<file path="src/rtl/disp_pkg.sv">
// Shared types and timing-count helpers for the ultrasonic ranger display controller.
package disp_pkg;

  typedef enum logic [1:0] {
    IDLE = 2'd0,
    CONV = 2'd1,
    LOAD = 2'd2
  } state_e;

  typedef logic [3:0] bcd_t;

  // Cycles per half period of a square wave at out_hz.
  function automatic int scan_div_count(input int clk_hz, input int scan_hz);
    return int'(longint'(clk_hz) / (2 * longint'(scan_hz)));
  endfunction

  function automatic int blink_count(input int clk_hz, input int blink_hz);
    return int'(longint'(clk_hz) / (2 * longint'(blink_hz)));
  endfunction

  // Widened so that ms * clk_hz cannot overflow 32 bits at high clock rates.
  function automatic int timeout_count(input int clk_hz, input int timeout_ms);
    return int'(longint'(timeout_ms) * longint'(clk_hz) / 64'sd1000);
  endfunction

  function automatic int cnt_width(input int n);
    return (n <= 2) ? 1 : $clog2(n);
  endfunction

endpackage

</file>
<file path="src/rtl/bin2bcd_seq.sv">
// Serial shift-add-3 binary to 4-digit BCD converter; one input bit per cycle.
module bin2bcd_seq
  import disp_pkg::*;
#(
  parameter int DATA_W = 16
) (
  input  logic              clk,
  input  logic              rst_n,
  input  logic              start_i,
  input  logic [DATA_W-1:0] bin_i,
  output logic              done_o,
  output bcd_t              bcd3_o,
  output bcd_t              bcd2_o,
  output bcd_t              bcd1_o,
  output bcd_t              bcd0_o
);

  localparam int CW = cnt_width(DATA_W);

  logic [DATA_W-1:0] bin_q, bin_d;
  logic [15:0]       bcd_q, bcd_d, adj;
  logic [CW-1:0]     cnt_q, cnt_d;
  logic              run_q, run_d;
  logic              done_q, done_d;

  always_comb begin
    adj = bcd_q;
    for (int i = 0; i < 4; i++) begin
      if (bcd_q[4*i +: 4] >= 4'd5) adj[4*i +: 4] = bcd_q[4*i +: 4] + 4'd3;
    end
  end

  // Digits above the thousands are discarded; over-range values are replaced upstream.
  always_comb begin
    bin_d  = bin_q;
    bcd_d  = bcd_q;
    cnt_d  = cnt_q;
    run_d  = run_q;
    done_d = 1'b0;
    if (start_i) begin
      bin_d = bin_i;
      bcd_d = '0;
      cnt_d = '0;
      run_d = 1'b1;
    end else if (run_q) begin
      bcd_d = {adj[14:0], bin_q[DATA_W-1]};
      bin_d = bin_q << 1;
      cnt_d = cnt_q + 1'b1;
      if (cnt_q == CW'(DATA_W-1)) begin
        run_d  = 1'b0;
        done_d = 1'b1;
      end
    end
  end

  always_ff @(posedge clk or negedge rst_n) begin
    if (!rst_n) begin
      cnt_q  <= '0;
      run_q  <= 1'b0;
      done_q <= 1'b0;
    end else begin
      cnt_q  <= cnt_d;
      run_q  <= run_d;
      done_q <= done_d;
    end
  end

  always_ff @(posedge clk) begin
    bin_q <= bin_d;
    bcd_q <= bcd_d;
  end

  assign done_o = done_q;
  assign bcd3_o = bcd_q[15:12];
  assign bcd2_o = bcd_q[11:8];
  assign bcd1_o = bcd_q[7:4];
  assign bcd0_o = bcd_q[3:0];

endmodule

</file>
<file path="src/rtl/sonic_disp_ctrl.sv">
// Display sequencer for the ultrasonic ranger: BCD conversion with a 1-deep pending slot,
// atomic digit load, scan clock, blink and stale-data blanking.
module sonic_disp_ctrl
  import disp_pkg::*;
#(
  parameter int CLK_HZ     = 50_000_000,
  parameter int SCAN_HZ    = 500,
  parameter int DATA_W     = 16,
  parameter int MAX_VAL    = 9999,
  parameter int TIMEOUT_MS = 1000,
  parameter int BLINK_HZ   = 2
) (
  input  logic              clk,
  input  logic              rst_n,
  input  logic              enable,
  input  logic              dist_valid,
  input  logic [DATA_W-1:0] dist_data,
  output logic              busy,
  output logic              overflow,
  output bcd_t              num3,
  output bcd_t              num2,
  output bcd_t              num1,
  output bcd_t              num0,
  output logic              dig_show,
  output logic              clk_500
);

  localparam int DIV_N   = scan_div_count(CLK_HZ, SCAN_HZ);
  localparam int DIV_W   = cnt_width(DIV_N);
  localparam int BLINK_N = blink_count(CLK_HZ, BLINK_HZ);
  localparam int BLINK_W = cnt_width(BLINK_N);
  localparam int TO_N    = timeout_count(CLK_HZ, TIMEOUT_MS);
  localparam int TO_W    = cnt_width(TO_N);
  localparam logic [DATA_W:0] MAX_V = (DATA_W+1)'(MAX_VAL);

  state_e            state_q, state_d;
  logic              pend_vld_q, pend_vld_d;
  logic [DATA_W-1:0] pend_data_q, pend_data_d;
  logic              cur_ovf_q, cur_ovf_d;
  logic              start;
  logic [DATA_W-1:0] start_val;
  logic              conv_done;
  bcd_t              b3, b2, b1, b0;
  bcd_t              num3_q, num2_q, num1_q, num0_q;
  bcd_t              num3_d, num2_d, num1_d, num0_d;
  logic              overflow_q, overflow_d;
  logic              busy_q, dig_show_q, dig_show_d;
  logic              fresh_q, fresh_d;
  logic [TO_W-1:0]   to_q, to_d;
  logic              blink_q, blink_d;
  logic [BLINK_W-1:0] blink_cnt_q, blink_cnt_d;
  logic [DIV_W-1:0]  div_q, div_d;
  logic              clk500_q, clk500_d;

  bin2bcd_seq #(.DATA_W(DATA_W)) u_bcd (
    .clk    (clk),
    .rst_n  (rst_n),
    .start_i(start),
    .bin_i  (start_val),
    .done_o (conv_done),
    .bcd3_o (b3),
    .bcd2_o (b2),
    .bcd1_o (b1),
    .bcd0_o (b0)
  );

  always_comb begin
    state_d     = state_q;
    pend_vld_d  = pend_vld_q;
    pend_data_d = pend_data_q;
    cur_ovf_d   = cur_ovf_q;
    start       = 1'b0;
    start_val   = dist_data;
    num3_d      = num3_q;
    num2_d      = num2_q;
    num1_d      = num1_q;
    num0_d      = num0_q;
    overflow_d  = overflow_q;
    case (state_q)
      IDLE: begin
        if (dist_valid) begin
          start   = 1'b1;
          state_d = CONV;
        end
      end
      CONV: begin
        if (dist_valid) begin
          pend_vld_d  = 1'b1;
          pend_data_d = dist_data;
        end
        if (conv_done) state_d = LOAD;
      end
      LOAD: begin
        overflow_d = cur_ovf_q;
        if (cur_ovf_q) begin
          {num3_d, num2_d, num1_d, num0_d} = {4{4'd9}};
        end else begin
          {num3_d, num2_d, num1_d, num0_d} = {b3, b2, b1, b0};
        end
        // A strobe landing in this cycle is newer than anything already pending.
        if (pend_vld_q || dist_valid) begin
          start      = 1'b1;
          start_val  = dist_valid ? dist_data : pend_data_q;
          pend_vld_d = 1'b0;
          state_d    = CONV;
        end else begin
          state_d = IDLE;
        end
      end
      default: state_d = IDLE;
    endcase
    if (start) cur_ovf_d = ({1'b0, start_val} > MAX_V);
  end

  always_comb begin
    fresh_d     = fresh_q;
    to_d        = to_q;
    blink_d     = blink_q;
    blink_cnt_d = blink_cnt_q + 1'b1;
    div_d       = div_q + 1'b1;
    clk500_d    = clk500_q;
    if (state_q == LOAD) begin
      fresh_d = 1'b1;
      to_d    = '0;
    end else if (fresh_q) begin
      if (to_q == TO_W'(TO_N-1)) begin
        fresh_d = 1'b0;
        to_d    = '0;
      end else begin
        to_d = to_q + 1'b1;
      end
    end
    if (blink_cnt_q == BLINK_W'(BLINK_N-1)) begin
      blink_cnt_d = '0;
      blink_d     = ~blink_q;
    end
    if (div_q == DIV_W'(DIV_N-1)) begin
      div_d    = '0;
      clk500_d = ~clk500_q;
    end
    dig_show_d = enable & fresh_d & (~overflow_d | blink_d);
  end

  always_ff @(posedge clk or negedge rst_n) begin
    if (!rst_n) begin
      state_q     <= IDLE;
      pend_vld_q  <= 1'b0;
      cur_ovf_q   <= 1'b0;
      num3_q      <= '0;
      num2_q      <= '0;
      num1_q      <= '0;
      num0_q      <= '0;
      overflow_q  <= 1'b0;
      busy_q      <= 1'b0;
      dig_show_q  <= 1'b0;
      fresh_q     <= 1'b0;
      to_q        <= '0;
      blink_q     <= 1'b1;
      blink_cnt_q <= '0;
      div_q       <= '0;
      clk500_q    <= 1'b0;
    end else begin
      state_q     <= state_d;
      pend_vld_q  <= pend_vld_d;
      cur_ovf_q   <= cur_ovf_d;
      num3_q      <= num3_d;
      num2_q      <= num2_d;
      num1_q      <= num1_d;
      num0_q      <= num0_d;
      overflow_q  <= overflow_d;
      busy_q      <= (state_d != IDLE);
      dig_show_q  <= dig_show_d;
      fresh_q     <= fresh_d;
      to_q        <= to_d;
      blink_q     <= blink_d;
      blink_cnt_q <= blink_cnt_d;
      div_q       <= div_d;
      clk500_q    <= clk500_d;
    end
  end

  always_ff @(posedge clk) begin
    pend_data_q <= pend_data_d;
  end

  assign busy     = busy_q;
  assign overflow = overflow_q;
  assign num3     = num3_q;
  assign num2     = num2_q;
  assign num1     = num1_q;
  assign num0     = num0_q;
  assign dig_show = dig_show_q;
  assign clk_500  = clk500_q;

endmodule

</file>
<file path="config.mk">
export PLATFORM = asap7
export DESIGN_NAME = sonic_disp_ctrl
export DESIGN_NICKNAME = d
export VERILOG_FILES = /design/src/rtl/disp_pkg.sv /design/src/rtl/bin2bcd_seq.sv /design/src/rtl/sonic_disp_ctrl.sv
export SDC_FILE = /design/constraint.sdc
export NUM_CORES = 1
export LEC_CHECK = 0
export BUFFER_PORTS_ARGS = -buffer_cell BUFx2_ASAP7_75t_R
export CORE_ASPECT_RATIO = 1.75
export CORE_MARGIN = 1
export CORE_UTILIZATION = 40
export CORNER = BC
export CTS_CLUSTER_SIZE = 14
export DETAILED_ROUTE_END_ITERATION = 8
export PLACE_DENSITY_LB_ADDON = 0.08
export SYNTH_ARGS = -nofsm -noshare
export SYNTH_HDL_FRONTEND = slang
export SYNTH_SLANG_ARGS = --single-unit
export TNS_END_PERCENT = 10
</file>
<file path="constraint.sdc">
# times in ps, capacitances in fF
create_clock -name clk -period 290 [get_ports clk]
set_clock_uncertainty 20 [all_clocks]
set_input_delay 0 -clock clk [delete_from_list [all_inputs] [get_ports clk]]
set_output_delay 0 -clock clk [all_outputs]
set_load 2 [all_outputs]
</file>
==> summary.md, run 1 <==
| Metric | Value |
|---|---|
| Number of top-level pins | `40` |
| Initial Utilization | `between 40% and 50%` |
| Floorplan die height | `23.7 um` |
| Syn Inst Count | `between 700 and 800` |
| Slew Limit Fails | `0` |
| Bufs on Longest Clock Path | `2` |
| Clock latency on the worst-skew pair | `60 ps` |
| Filler cells | `1381` |
| Portion of the clock cycle consumed by the worst path in the final layout | `92.6%` |
| Final setup vio count | `0` |
| CTS tree | `built` |
| Result of the run | `finished, final reports clean` |
| Average cell area after synthesis | `between 0.1 and 0.15 um^2` |
| Placed wire-length estimate | `approximately 1500 um` |
| Clock edge transition at the registers on the reported setup and hold paths | `roughly 9.5 ps` |
| Routing usage on M3 | `between 10% and 20%` |
| Synthesized area | `about 110 um^2` |
| Final ANT Viol Nets | `0` |
| Register area | `about 51 um^2` |
| Vias per cell | `about 6.4` |
| Total power divided by cell area | `between 20000 and 25000 nW/um^2` |
| CP endpoint kind | `register` |
| Routability congestion estimate | `around 0.54` |
| Total number of vias | `approximately 7500` |
| CP Data Required Time | `314 ps` |
| Total non-filler cell area in the finished layout | `between 100 and 150 um^2` |
| Net switching power | `around 0.98 mW` |
| Remaining global-route overflow | `0` |
| Area of the core region | `roughly 270 um^2` |
| Portion of total power attributed to combinational logic | `~32%` |
| Antenna diode instance count | `0` |
| Cell-internal power | `roughly 2.2 mW` |
| Overall routing resource usage | `just over 8%` |
| Cell count after placement | `a little over 1000` |
| Worst EP arrival | `approximately 290 ps` |
| Area of placed instances | `118 um^2` |
| Max Cap Viol | `0` |
| Worst supply voltage drop on vdd | `approximately 6.9 mV` |
| Worst Path Class, Setup | `register to register` |
| Actual slew at the worst max-slew pin | `127 ps` |
| Clock sink total | `approximately 150` |
| Total detailed-routing wirelength | `roughly 2200 um` |
| Setup crit start kind | `register` |
| Chip width | `~14 um` |
| Die area | `around 340 um^2` |
| Sw Share | `30.6%` |
| Final #Nets | `slightly above 1000` |
| Destination of the worst register-to-register timing path | `dig_show$_DFF_PN0_` |
| DR WL/cell | `1.85 um` |
| Area growth from synthesis to layout | `25.7%` |
| Share of synthesized area occupied by flip-flops and latches | `47.5%` |
| Fraction of final layout cells with drive strength greater than 1 | `a little under two fifths` |
| Multi-input logic area | `50.2 um^2` |
| Number of placement rows | `80` |
| Yosys reg bits | `between 100 and 150` |
| Wire length of the first global-routing pass | `roughly 3600 um` |
| Critical Path Fanout Max | `7` |
| Worst setup slack for register-to-register paths | `21 ps` |
| Global Route M2 Usage | `between 10% and 20%` |
| Most Crowded Layer GR | `M3` |
| M4 Resource Use GR | `1.60%` |
| Length in cells of the worst reg-to-reg path | `6` |
| Iteration count of the initial detailed-routing pass | `3` |
| Startpoint of the lowest-slack hold path | `dist_data[6]` |
| DRC | `0` |
| Synthesis Warnings | `1` |
| Cell variety after synth | `39` |
| Register share of total power | `between 30% and 40%` |
| Total leakage power | `just over 70 nW` |
| CTS root buffer | `BUFx8_ASAP7_75t_R` |
| Pin count of the biggest net entering global routing | `43` |
| Hold violation total from the final report | `0` |
| Tmin final | `around 270 ps` |
| RSZ-0062 raised after global routing | `false` |
| H-tree depth reported by CTS | `4` |
| Post-Layout Cell Count | `1169` |
| Number of buffers added by the clock tree synthesis step | `17` |
| Worst slew margin relative to its limit | `around 60%` |
| HP Class | `input port to register` |
| Maximum clock frequency | `~3.7 GHz` |
| Number of stages on the worst hold path | `7` |
| Count of routing violations after the opening detailed-route iteration | `148` |
| Hold EP | `u_bcd.bin_q[6]$_DFFE_PP_` |
| Number of global-route vias before repair | `between 7000 and 8000` |
| Critical R2R Launch | `blink_cnt_q[10]$_DFF_PN0_` |
| Clk pwr share | `between 30% and 40%` |
| Quantity of I/O buffers inserted on ports | `39` |
| Accumulated negative setup slack | `0 ps` |
## layer usage
metal	wire, um	part of all wire, %	vias up
M1	-	-	2974
M2	747	34	4244
M3	1300	60	198
M4	72	3.3	44
M5	47	2.2	0
M6	0	0	0
M7	0	0	-
## state kept, by name, indices dropped and copies added (netlist names), 2 cells and up
register / flops
state_q: 2
blink_cnt_q: 24
div_q: 16
num1: 4
u_bcd.bcd_q: 16
u_bcd.bin_q: 16
num3: 4
to_q: 26
num0: 4
u_bcd.cnt_q: 4
pend_data_q: 16
num2: 4
## placed cells by master (no fill, tap or decap), types with 5 or more instances in the layout
master | synthesis | layout
OR5x1_ASAP7_75t_R | 13 | 13
OA31x2_ASAP7_75t_R | 7 | 7
NOR2x1_ASAP7_75t_R | 19 | 19
BUFx3_ASAP7_75t_R | 3 | 16
OA211x2_ASAP7_75t_R | 21 | 21
TIEHIx1_ASAP7_75t_R | 1 | 98
INVx1_ASAP7_75t_R | 75 | 75
AO32x1_ASAP7_75t_R | 7 | 7
BUFx24_ASAP7_75t_R | 0 | 5
OR3x1_ASAP7_75t_R | 51 | 51
BUFx2_ASAP7_75t_R | 34 | 159
AO21x1_ASAP7_75t_R | 51 | 51
AND2x2_ASAP7_75t_R | 61 | 61
AND3x1_ASAP7_75t_R | 32 | 32
OA21x2_ASAP7_75t_R | 25 | 25
XOR2x2_ASAP7_75t_R | 20 | 20
AOI21x1_ASAP7_75t_R | 11 | 11
OR2x2_ASAP7_75t_R | 20 | 20
OAI21x1_ASAP7_75t_R | 35 | 35
DFFHQNx1_ASAP7_75t_R | 48 | 48
XNOR2x2_ASAP7_75t_R | 11 | 11
OR4x1_ASAP7_75t_R | 29 | 29
AND4x1_ASAP7_75t_R | 7 | 7
DFFASRHQNx1_ASAP7_75t_R | 98 | 98
INVx3_ASAP7_75t_R | 0 | 6
NAND2x1_ASAP7_75t_R | 36 | 36
BUFx16f_ASAP7_75t_R | 0 | 16
## critical path, stage by stage (launching register included)
cell	delay (ps)
DFFASRHQNx1_ASAP7_75t_R	56
OR4x2_ASAP7_75t_R	44
OR4x1_ASAP7_75t_R	28
OR4x1_ASAP7_75t_R	42
XOR2x2_ASAP7_75t_R	32
OA211x2_ASAP7_75t_R	19
BUFx2_ASAP7_75t_R	12
## cell type report
cell class	count	area share (%)
clock buffer	23	5.59
clock inverter	9	0.679
inverter	75	2.42
multi-input combinational	481	37.0
sequential	146	37.8
tap	160	3.45
tie	98	3.17
timing repair buffer	177	9.87
## synthesized netlist by cell type
library cell,number,share of area (%)
DFFASRHQNx1_ASAP7_75t_R,98,35
INVx1_ASAP7_75t_R,75,3.0
AND2x2_ASAP7_75t_R,61,5.0
AO21x1_ASAP7_75t_R,51,4.1
OR3x1_ASAP7_75t_R,51,4.1
DFFHQNx1_ASAP7_75t_R,48,13
NAND2x1_ASAP7_75t_R,36,2.9
OAI21x1_ASAP7_75t_R,35,3.8
BUFx2_ASAP7_75t_R,34,2.3
AND3x1_ASAP7_75t_R,32,2.6
OR4x1_ASAP7_75t_R,29,2.7
OA21x2_ASAP7_75t_R,25,2.4
OA211x2_ASAP7_75t_R,21,2.3
OR2x2_ASAP7_75t_R,20,1.6
XOR2x2_ASAP7_75t_R,20,3.0
NOR2x1_ASAP7_75t_R,19,1.5
OR5x1_ASAP7_75t_R,13,1.4
AOI21x1_ASAP7_75t_R,11,1.2
XNOR2x2_ASAP7_75t_R,11,1.6
AND4x1_ASAP7_75t_R,7,0.66
AO32x1_ASAP7_75t_R,7,0.76
OA31x2_ASAP7_75t_R,7,1.4
AND5x1_ASAP7_75t_R,3,0.33
AOI211x1_ASAP7_75t_R,3,0.49
BUFx3_ASAP7_75t_R,3,0.24
OA222x2_ASAP7_75t_R,3,0.49
OAI22x1_ASAP7_75t_R,3,0.41
AO22x1_ASAP7_75t_R,2,0.24
BUFx6f_ASAP7_75t_R,2,0.27
OR3x2_ASAP7_75t_R,2,0.19
OR3x4_ASAP7_75t_R,2,0.24
AO221x1_ASAP7_75t_R,1,0.14
AO31x2_ASAP7_75t_R,1,0.22
NOR3x1_ASAP7_75t_R,1,0.15
OA22x2_ASAP7_75t_R,1,0.14
OR2x4_ASAP7_75t_R,1,0.11
OR4x2_ASAP7_75t_R,1,0.11
TIEHIx1_ASAP7_75t_R,1,0.041
XNOR2x1_ASAP7_75t_R,1,0.16
## power by group through the flow
stage / Clock [mW] / Combinational (mW) / Sequential [mW]
after detailed placement: 0 / 0.938 / 1.05
final: 1.14 / 1.03 / 1.03
after CTS: 1.15 / 1.03 / 1.03
after global routing: 1.18 / 1.08 / 1.04
after global placement: 0 / 0.928 / 1.04
after floorplan: 0 / 0.843 / 1.01
## through the flow
| stage | hold WS (ps) | utilization, % | power, mW | setup WS (ps) |
|---|---|---|---|---|
| finish | 5.71 | 50.7 | 3.20 | 21.5 |
| global route | 4.28 | 50.7 | 3.31 | 16.4 |
| CTS | 3.08 | 50.7 | 3.22 | 22.3 |
| detailed placement | -2.93 | 44.3 | 1.99 | 35.7 |
| global placement | -3.16 | 44.3 | 1.97 | 38.9 |
| floorplan | -45.8 | - | 1.86 | 33.4 |
## repair_timing
item,4_1_cts,5_1_grt
hold endpoints to repair,147,0
setup buffers,0,0
endpoints found under the setup margin,0,0
hold buffers,119,0
gates resized for setup,0,0
## how the worst max path moves through the flow
| stage | from | to | slack [ps] |
|---|---|---|---|
| after floorplan | blink_cnt_q[0]$_DFF_PN0_ | blink_cnt_q[20]$_DFF_PN0_ | 33 |
| final | blink_cnt_q[10]$_DFF_PN0_ | dig_show$_DFF_PN0_ | 21 |
| after global routing | blink_cnt_q[10]$_DFF_PN0_ | dig_show$_DFF_PN0_ | 16 |
| after global placement | blink_cnt_q[10]$_DFF_PN0_ | dig_show$_DFF_PN0_ | 39 |
| after CTS | blink_cnt_q[10]$_DFF_PN0_ | dig_show$_DFF_PN0_ | 22 |
| after detailed placement | blink_cnt_q[10]$_DFF_PN0_ | dig_show$_DFF_PN0_ | 36 |
## cells by family (layout without fill, tap and decap cells)
logic type	after synthesis	in the layout	share of synthesized area, %
xor+xnor	32	32	4.78
compound gates	171	171	18.1
flops	146	146	47.5
buf+inv	114	284	5.86
simple gates	278	278	23.7
other cells	1	98	0.0406
Note: power is estimated with default switching activity, not from simulation.
==> run 2: changes to the inputs <==
--- a/config.mk
+++ b/config.mk
@@ -8,7 +8,7 @@
 export BUFFER_PORTS_ARGS = -buffer_cell BUFx2_ASAP7_75t_R
 export CORE_ASPECT_RATIO = 1.75
 export CORE_MARGIN = 1
-export CORE_UTILIZATION = 40
+export CORE_UTILIZATION = 62
 export CORNER = BC
 export CTS_CLUSTER_SIZE = 14
 export DETAILED_ROUTE_END_ITERATION = 8
==> run 2 against run 1 <==
  * Cell count is 2.5% lower
  * Largest power group is now registers
  * Routed wire length is 0.32% lower
  * Non-clock buffer count is 3 higher
  * Critical path type unchanged
==> summary.md, run 2 (same netlist as run 1, synthesis figures left out) <==
| Metric | Value |
|---|---|
| Family with the most delay on the worst path | `simple AND/OR/NAND/NOR gates` |
| Pin count of the biggest net entering global routing | `35 (-19%)` |
| H-tree depth reported by CTS | `4 (unchanged)` |
| Setup ws final | `25.9 ps (+4.43 ps)` |
| Number of stages on the worst hold path | `7 (unchanged)` |
| Bufs on Longest Clock Path | `2 (unchanged)` |
| Highest-delay cell along the critical path | `DFFASRHQNx1_ASAP7_75t_R` |
| Actual slew at the worst max-slew pin | `90.8 ps (-36.0 ps)` |
| Worst EP arrival | `292 ps (about the same)` |
| Number of flip-flops under the largest register name | `26 (unchanged)` |
| Area of the core region | `171 um^2 (-36%)` |
| Antenna diode instance count | `0 (unchanged)` |
| Floorplan die height | `19.4 um (-18%)` |
| CP endpoint kind | `register` |
| Total number of vias | `7798 (+4.5%)` |
| Final #Nets | `1019 (+0.30%)` |
| CP bufs+invs | `1 (unchanged)` |
| Number of placement rows | `64 (-20%)` |
| Count of hold-fix buffers inserted at cts | `119 (unchanged)` |
| Setup crit start kind | `register` |
| Clock edge transition at the registers on the reported setup and hold paths | `12 ps (+2 ps)` |
| Total Power | `2.85 mW (-11%)` |
| Count of routing violations after the opening detailed-route iteration | `172 (+16%)` |
| Total detailed-routing wirelength | `2160 um (-0.32%)` |
| Commonest non-fill, non-tap cells in the layout | `BUFx2_ASAP7_75t_R, DFFASRHQNx1_ASAP7_75t_R, TIEHIx1_ASAP7_75t_R` |
| DRC | `0 (unchanged)` |
| Wire length of the first global-routing pass | `3540 um (-0.67%)` |
| Most flops, register | `to_q` |
| Portion of the clock cycle consumed by the worst path in the final layout | `91.1% (-1.5 points)` |
| RSZ-0062 raised after global routing | `false` |
| Quantity of I/O buffers inserted on ports | `39 (unchanged)` |
| Destination of the worst register-to-register timing path | `dig_show$_DFF_PN0_` |
| CP Data Required Time | `318 ps (+4 ps)` |
| Crit-path most repeated cell | `OR4x1_ASAP7_75t_R` |
| CTS root buffer | `BUFx4_ASAP7_75t_R` |
| Slew Limit Fails | `0 (unchanged)` |
| Result of the run | `finished, final reports clean` |
| Critical Path Fanout Max | `7 (unchanged)` |
| Area growth from synthesis to layout | `22.1%` |
| Maximum clock frequency | `3.79 GHz (+1.7%)` |
| Most common cell after layout, fill and taps aside | `BUFx2_ASAP7_75t_R` |
| Number of top-level pins | `40 (unchanged)` |
| CTS tree | `built` |
| Worst supply voltage drop on vdd | `7.33 mV (+6.0%)` |
| Routability congestion estimate | `0.565 (+3.7%)` |
| Tmin final | `264 ps (-4.43 ps)` |
| Delay of the slowest critical-path stage | `57 ps (about the same)` |
| HP Class | `input port to register` |
| Initial Utilization | `63.0% (+23 points)` |
| Core occupancy in the finished layout | `77.0% (+26 points)` |
| Startpoint of the lowest-slack hold path | `dist_data[7]` |
| Ordered cell list for the critical path | `OR4x2 -> OR4x1 -> OR4x1 -> XOR2x2 -> OA211x2 -> BUFx2` |
| Place WS | `35.3 ps (-0.413 ps)` |
| Worst slew margin relative to its limit | `71.6% (+11 points)` |
| Placed wire-length estimate | `1410 um (-7.0%)` |
| Hold EP | `u_bcd.bin_q[7]$_DFFE_PP_` |
| Length in cells of the worst reg-to-reg path | `6 (unchanged)` |
| Critical R2R Launch | `blink_cnt_q[10]$_DFF_PN0_` |
| Hold violation total from the final report | `0 (unchanged)` |
| Worst setup slack for register-to-register paths | `26 ps (+4 ps)` |
| Fraction of final layout cells with drive strength greater than 1 | `38.3% (+0.18 points)` |
| Max Cap Viol | `0 (unchanged)` |
| Accumulated negative setup slack | `0 ps (unchanged)` |
| Worst Path Class, Setup | `register to register` |
| Total non-filler cell area in the finished layout | `131 um^2 (-2.9%)` |
| Clock sink total | `146 (unchanged)` |
| Die area | `232 um^2 (-32%)` |
| Vias per cell | `6.84 (+7.2%)` |
| Area of placed instances | `117 um^2 (-0.67%)` |
| Iteration count of the initial detailed-routing pass | `4 (+1)` |
| Chip width | `12.0 um (-17%)` |
| Final setup vio count | `0 (unchanged)` |
| Total power divided by cell area | `21700 nW/um^2 (-8.4%)` |
| Resize count post-CTS | `0 (unchanged)` |
| Total leakage power | `69.5 nW (-4.5%)` |
| Remaining global-route overflow | `0 (unchanged)` |
| Clock latency on the worst-skew pair | `63 ps (+3 ps)` |
| Number of global-route vias before repair | `7549 (+1.6%)` |
| Final ANT Viol Nets | `0 (unchanged)` |
| Number of buffers added by the clock tree synthesis step | `17 (unchanged)` |
| DR WL/cell | `1.90 um (+2.2%)` |
| Registers with the highest flip-flop counts | `to_q x26, blink_cnt_q x24` |
| Post-CTS repair timing setup buffer count | `0 (unchanged)` |
| Overall routing resource usage | `11.8% (+3.7 points)` |
[run 2: cell types whose count changed in the layout (fill, tap and decap cells not counted), moves of 4 or more]
cell / previous run / this run
BUFx3_ASAP7_75t_R: 16 / 21
BUFx16f_ASAP7_75t_R: 16 / 0
BUFx24_ASAP7_75t_R: 5 / 0
BUFx10_ASAP7_75t_R: 0 / 16
BUFx12_ASAP7_75t_R: 0 / 4
[run 2: metrics by stage]
stage | std cells | hold slack (ps)
floorplan | 839 | -45.8
global placement | 989 | -7.38
detailed placement | 989 | -7.38
CTS | 1140 | 0.938
global route | 1140 | 2.67
finish | 1140 | 4.95
[run 2: metal layers]
layer	vias up	track usage, %	routed length (um)
M5	0	2.80	54
M2	4351	22.8	646
M4	61	2.78	150
M3	406	28.1	1310
M6	0	0	0
M1	2980	-	-
M7	-	0	0
[run 2: layout make-up]
cell class              instances  area (um^2)
multi-input cells             481         50.2
inverters                      75         3.28
repair buffers                180         13.5
clock inverters                 6        0.467
flip-flops and latches        146         51.1
well taps                     128         3.73
fillers                       756         39.3
clock buffers                  26         4.86
tie cells                      98         4.29
[run 2: tightest hold or removal path, delay by kind of cell]
family	cells	cell delay [ps]
buffers and inverters	4	46
AOI/OAI and AO/OA	2	28
and+or+nand+nor	1	12
[run 2: power breakdown]
part	leakage [nW]	total, mW	switching [mW]	internal, mW
Combinational	46.9	1.04	0.478	0.562
Clock	4.86	0.771	0.303	0.469
Sequential	17.7	1.04	0.154	0.882
[run 2: worst max path at each step]
stage / start / endpoint / cells after the start
6_report: blink_cnt_q[10]$_DFF_PN0_ / dig_show$_DFF_PN0_ / 6
5_1_grt: blink_cnt_q[10]$_DFF_PN0_ / dig_show$_DFF_PN0_ / 6
4_1_cts: blink_cnt_q[10]$_DFF_PN0_ / dig_show$_DFF_PN0_ / 6
3_5_place_dp: to_q[0]$_DFFE_PN0P_ / to_q[14]$_DFFE_PN0P_ / 6
3_3_place_gp: to_q[4]$_DFFE_PN0P_ / to_q[14]$_DFFE_PN0P_ / 6
2_1_floorplan: blink_cnt_q[0]$_DFF_PN0_ / blink_cnt_q[20]$_DFF_PN0_ / 8
==> run 3: changes to the inputs <==
--- a/config.mk
+++ b/config.mk
@@ -6,9 +6,11 @@
 export NUM_CORES = 1
 export LEC_CHECK = 0
 export BUFFER_PORTS_ARGS = -buffer_cell BUFx2_ASAP7_75t_R
+export CELL_PAD_IN_SITES_DETAIL_PLACEMENT = 0
+export CELL_PAD_IN_SITES_GLOBAL_PLACEMENT = 2
 export CORE_ASPECT_RATIO = 1.75
 export CORE_MARGIN = 1
-export CORE_UTILIZATION = 62
+export CORE_UTILIZATION = 43
 export CORNER = BC
 export CTS_CLUSTER_SIZE = 14
 export DETAILED_ROUTE_END_ITERATION = 8
==> run 3 against run 2 <==
  * Die area increased by 38%
  * Flip-flop and latch count is the same
  * Sequential share of layout area decreased by 0.53 points
  * Largest power group unchanged
  * Non-clock buffer count up 9
  * Count of clock-buffer cells in the layout unchanged
  * Total power up 0.87%
  * Design area rose by 1.4%
  * Routed wire length grew 0.56%
  * Cell count rose by 3.1%
==> summary.md, run 3 (same netlist as run 1, synthesis figures left out) <==
| Metric | Value |
|---|---|
| Result of the run | `finished, final reports clean` |
| Final #Nets | `1028 (+0.88%)` |
| Floorplan die height | `22.9 um (+18%)` |
| Place WS | `31.4 ps (-3.86 ps)` |
| Hold slack final | `2.85 ps (-2.10 ps)` |
| Placed wire-length estimate | `1500 um (+6.1%)` |
| Resize count post-CTS | `0 (unchanged)` |
| Final setup vio count | `0 (unchanged)` |
| Total detailed-routing wirelength | `2170 um (+0.56%)` |
| Commonest non-fill, non-tap cells in the layout | `BUFx2_ASAP7_75t_R, DFFASRHQNx1_ASAP7_75t_R, TIEHIx1_ASAP7_75t_R` |
| Actual slew at the worst max-slew pin | `90.7 ps (-0.0849 ps)` |
| Total power divided by cell area | `21600 nW/um^2 (-0.51%)` |
| Portion of total power attributed to combinational logic | `35.4% (-1.1 points)` |
| Setup ws final | `21.5 ps (-4.37 ps)` |
| H-tree depth reported by CTS | `4 (unchanged)` |
| Number of flip-flops under the largest register name | `26 (unchanged)` |
| Antenna diode instance count | `0 (unchanged)` |
| Setup crit start kind | `register` |
| Quantity of I/O buffers inserted on ports | `39 (unchanged)` |
| DR WL/cell | `1.85 um (-2.4%)` |
| Worst supply voltage drop on vdd | `5.32 mV (-27%)` |
| Most flops, register | `to_q` |
| Number of buffers added by the clock tree synthesis step | `17 (unchanged)` |
| Most common cell after layout, fill and taps aside | `BUFx2_ASAP7_75t_R` |
| CTS tree | `built` |
| Startpoint of the lowest-slack hold path | `dist_data[9]` |
| Vias per cell | `6.54 (-4.4%)` |
| Fraction of final layout cells with drive strength greater than 1 | `38.9% (+0.54 points)` |
| Max Cap Viol | `0 (unchanged)` |
| Overall routing resource usage | `8.57% (-3.2 points)` |
| Maximum clock frequency | `3.72 GHz (-1.6%)` |
| Filler cells | `1263 (+67%)` |
| Area growth from synthesis to layout | `23.8%` |
| Worst EP arrival | `296 ps (+4 ps)` |
| Slew Limit Fails | `0 (unchanged)` |
| Total number of vias | `7687 (-1.4%)` |
| DRC | `0 (unchanged)` |
| Tmin final | `268 ps (+4.37 ps)` |
| Ordered cell list for the critical path | `OR4x1 -> OR4x1 -> OR4x1 -> XOR2x2 -> OA211x2 -> BUFx2` |
| Clk pwr share | `28.8% (+1.7 points)` |
| Net switching power | `0.918 mW (-1.8%)` |
| Cell-internal power | `1.95 mW (+2.2%)` |
| Portion of the clock cycle consumed by the worst path in the final layout | `92.6% (+1.5 points)` |
| Hold violation total from the final report | `0 (unchanged)` |
| Accumulated negative setup slack | `0 ps (unchanged)` |
| Delay of the slowest critical-path stage | `51 ps (-5 ps)` |
| HP Class | `input port to register` |
| Registers with the highest flip-flop counts | `to_q x26, blink_cnt_q x24` |
| Worst slew margin relative to its limit | `71.6% (about the same)` |
| Start point of the critical path | `blink_cnt_q[19]$_DFF_PN0_` |
| Routed length on M2 | `747 um (+16%)` |
| Area of placed instances | `118 um^2 (+0.65%)` |
| Sum of M4 wire segment lengths after detailed routing | `97 um (-35%)` |
| Pin count of the biggest net entering global routing | `43 (+23%)` |
| Crit-path most repeated cell | `OR4x1_ASAP7_75t_R` |
| Remaining global-route overflow | `0 (unchanged)` |
| Total length of routed M3 wires | `1280 um (-2.4%)` |
| Number of placement rows | `77 (+20%)` |
| Area of the core region | `248 um^2 (+45%)` |
| Number of global-route vias before repair | `7358 (-2.5%)` |
| Highest-delay cell along the critical path | `DFFASRHQNx1_ASAP7_75t_R` |
| Worst Path Class, Setup | `register to register` |
| Critical R2R Launch | `blink_cnt_q[19]$_DFF_PN0_` |
| Die area | `320 um^2 (+38%)` |
| Clock edge transition at the registers on the reported setup and hold paths | `12 ps (about the same)` |
| Chip width | `14.0 um (+17%)` |
| CP Data Required Time | `318 ps (about the same)` |
| Clock sink total | `146 (unchanged)` |
| Routability congestion estimate | `0.542 (-4.0%)` |
| Core occupancy in the finished layout | `53.7% (-23 points)` |
| Number of top-level pins | `40 (unchanged)` |
| Clock latency on the worst-skew pair | `66 ps (+2 ps)` |
| Total non-filler cell area in the finished layout | `133 um^2 (+1.4%)` |
| Bufs on Longest Clock Path | `2 (unchanged)` |
| Total leakage power | `70.3 nW (+1.3%)` |
| CP endpoint kind | `register` |
| Final ANT Viol Nets | `0 (unchanged)` |
| Iteration count of the initial detailed-routing pass | `3 (-1)` |
| Sw Share | `32.0% (-0.87 points)` |
| Count of routing violations after the opening detailed-route iteration | `128 (-26%)` |
| RSZ-0062 raised after global routing | `false` |
| Initial Utilization | `43.4% (-20 points)` |
| Wire length of the first global-routing pass | `3520 um (-0.76%)` |
| Register share of total power | `35.9% (-0.5 points)` |
| CTS root buffer | `BUFx4_ASAP7_75t_R` |
| Critical Path Fanout Max | `5 (-2)` |
run 3: repair_timing:
| item | CTS | global route |
|---|---|---|
| endpoints found under the hold margin | 155 | 2 |
| setup buffers | 0 | 0 |
| hold buffers | 126 | 2 |
run 3: stage by stage:
stage | std cells | total power, mW
finish | 1175 | 2.87
global route | 1175 | 2.97
CTS | 1173 | 2.88
detailed placement | 1015 | 1.97
global placement | 1015 | 1.96
floorplan | 839 | 1.86
run 3: worst max-delay path: cells and delay by family (launching register included):
family,cells,cell delay (ps)
buffers and inverters,1,12
and+or+nand+nor,3,112
xor gates and xnor gates,1,33
DFF,1,51
AOI/OAI and AO/OA,1,19
run 3: final cells by class:
cell class	count	area [um^2]	share of cell area, %
flip-flops and latches	146	51.1	38.4
inverters	75	3.28	2.46
clock buffers	26	5.26	3.95
multi-input cells	481	50.2	37.6
tie cells	98	4.29	3.22
well taps	154	4.49	3.37
repair buffers	189	14.2	10.6
clock inverters	6	0.467	0.350
run 3: final timing paths:
| check | end | depth (start not counted) | slack [ps] |
|---|---|---|---|
| hold / removal | pend_data_q[9]$_DFFE_PP_ | 8 | 3 |
| setup / recovery | dig_show$_DFF_PN0_ | 6 | 22 |
| setup reg to reg | dig_show$_DFF_PN0_ | 6 | 22 |
| min in group asynchronous | blink_q$_DFF_PN1_ | 9 | 12 |
| max in group asynchronous | fresh_q$_DFF_PN0_ | 10 | 177 |
| hold reg to reg | u_bcd.bin_q[2]$_DFFE_PP_ | 1 | 16 |
run 3: routing by layer:
metal | vias to the layer above | track usage (%) | part of all wire [%]
M1 | 2999 | - | -
M2 | 4347 | 16.2 | 34
M3 | 288 | 20.3 | 59
M4 | 53 | 2.00 | 4.5
M5 | 0 | 2.67 | 2.3
M6 | 0 | 0 | 0
M7 | - | 0 | 0
run 3: power by group through the flow:
stage / Clock, mW / Combinational [mW] / Sequential [mW]
final: 0.826 / 1.02 / 1.03
after global routing: 0.860 / 1.06 / 1.04
after CTS: 0.837 / 1.02 / 1.03
after detailed placement: 0 / 0.927 / 1.05
after global placement: 0 / 0.919 / 1.04
after floorplan: 0 / 0.843 / 1.01
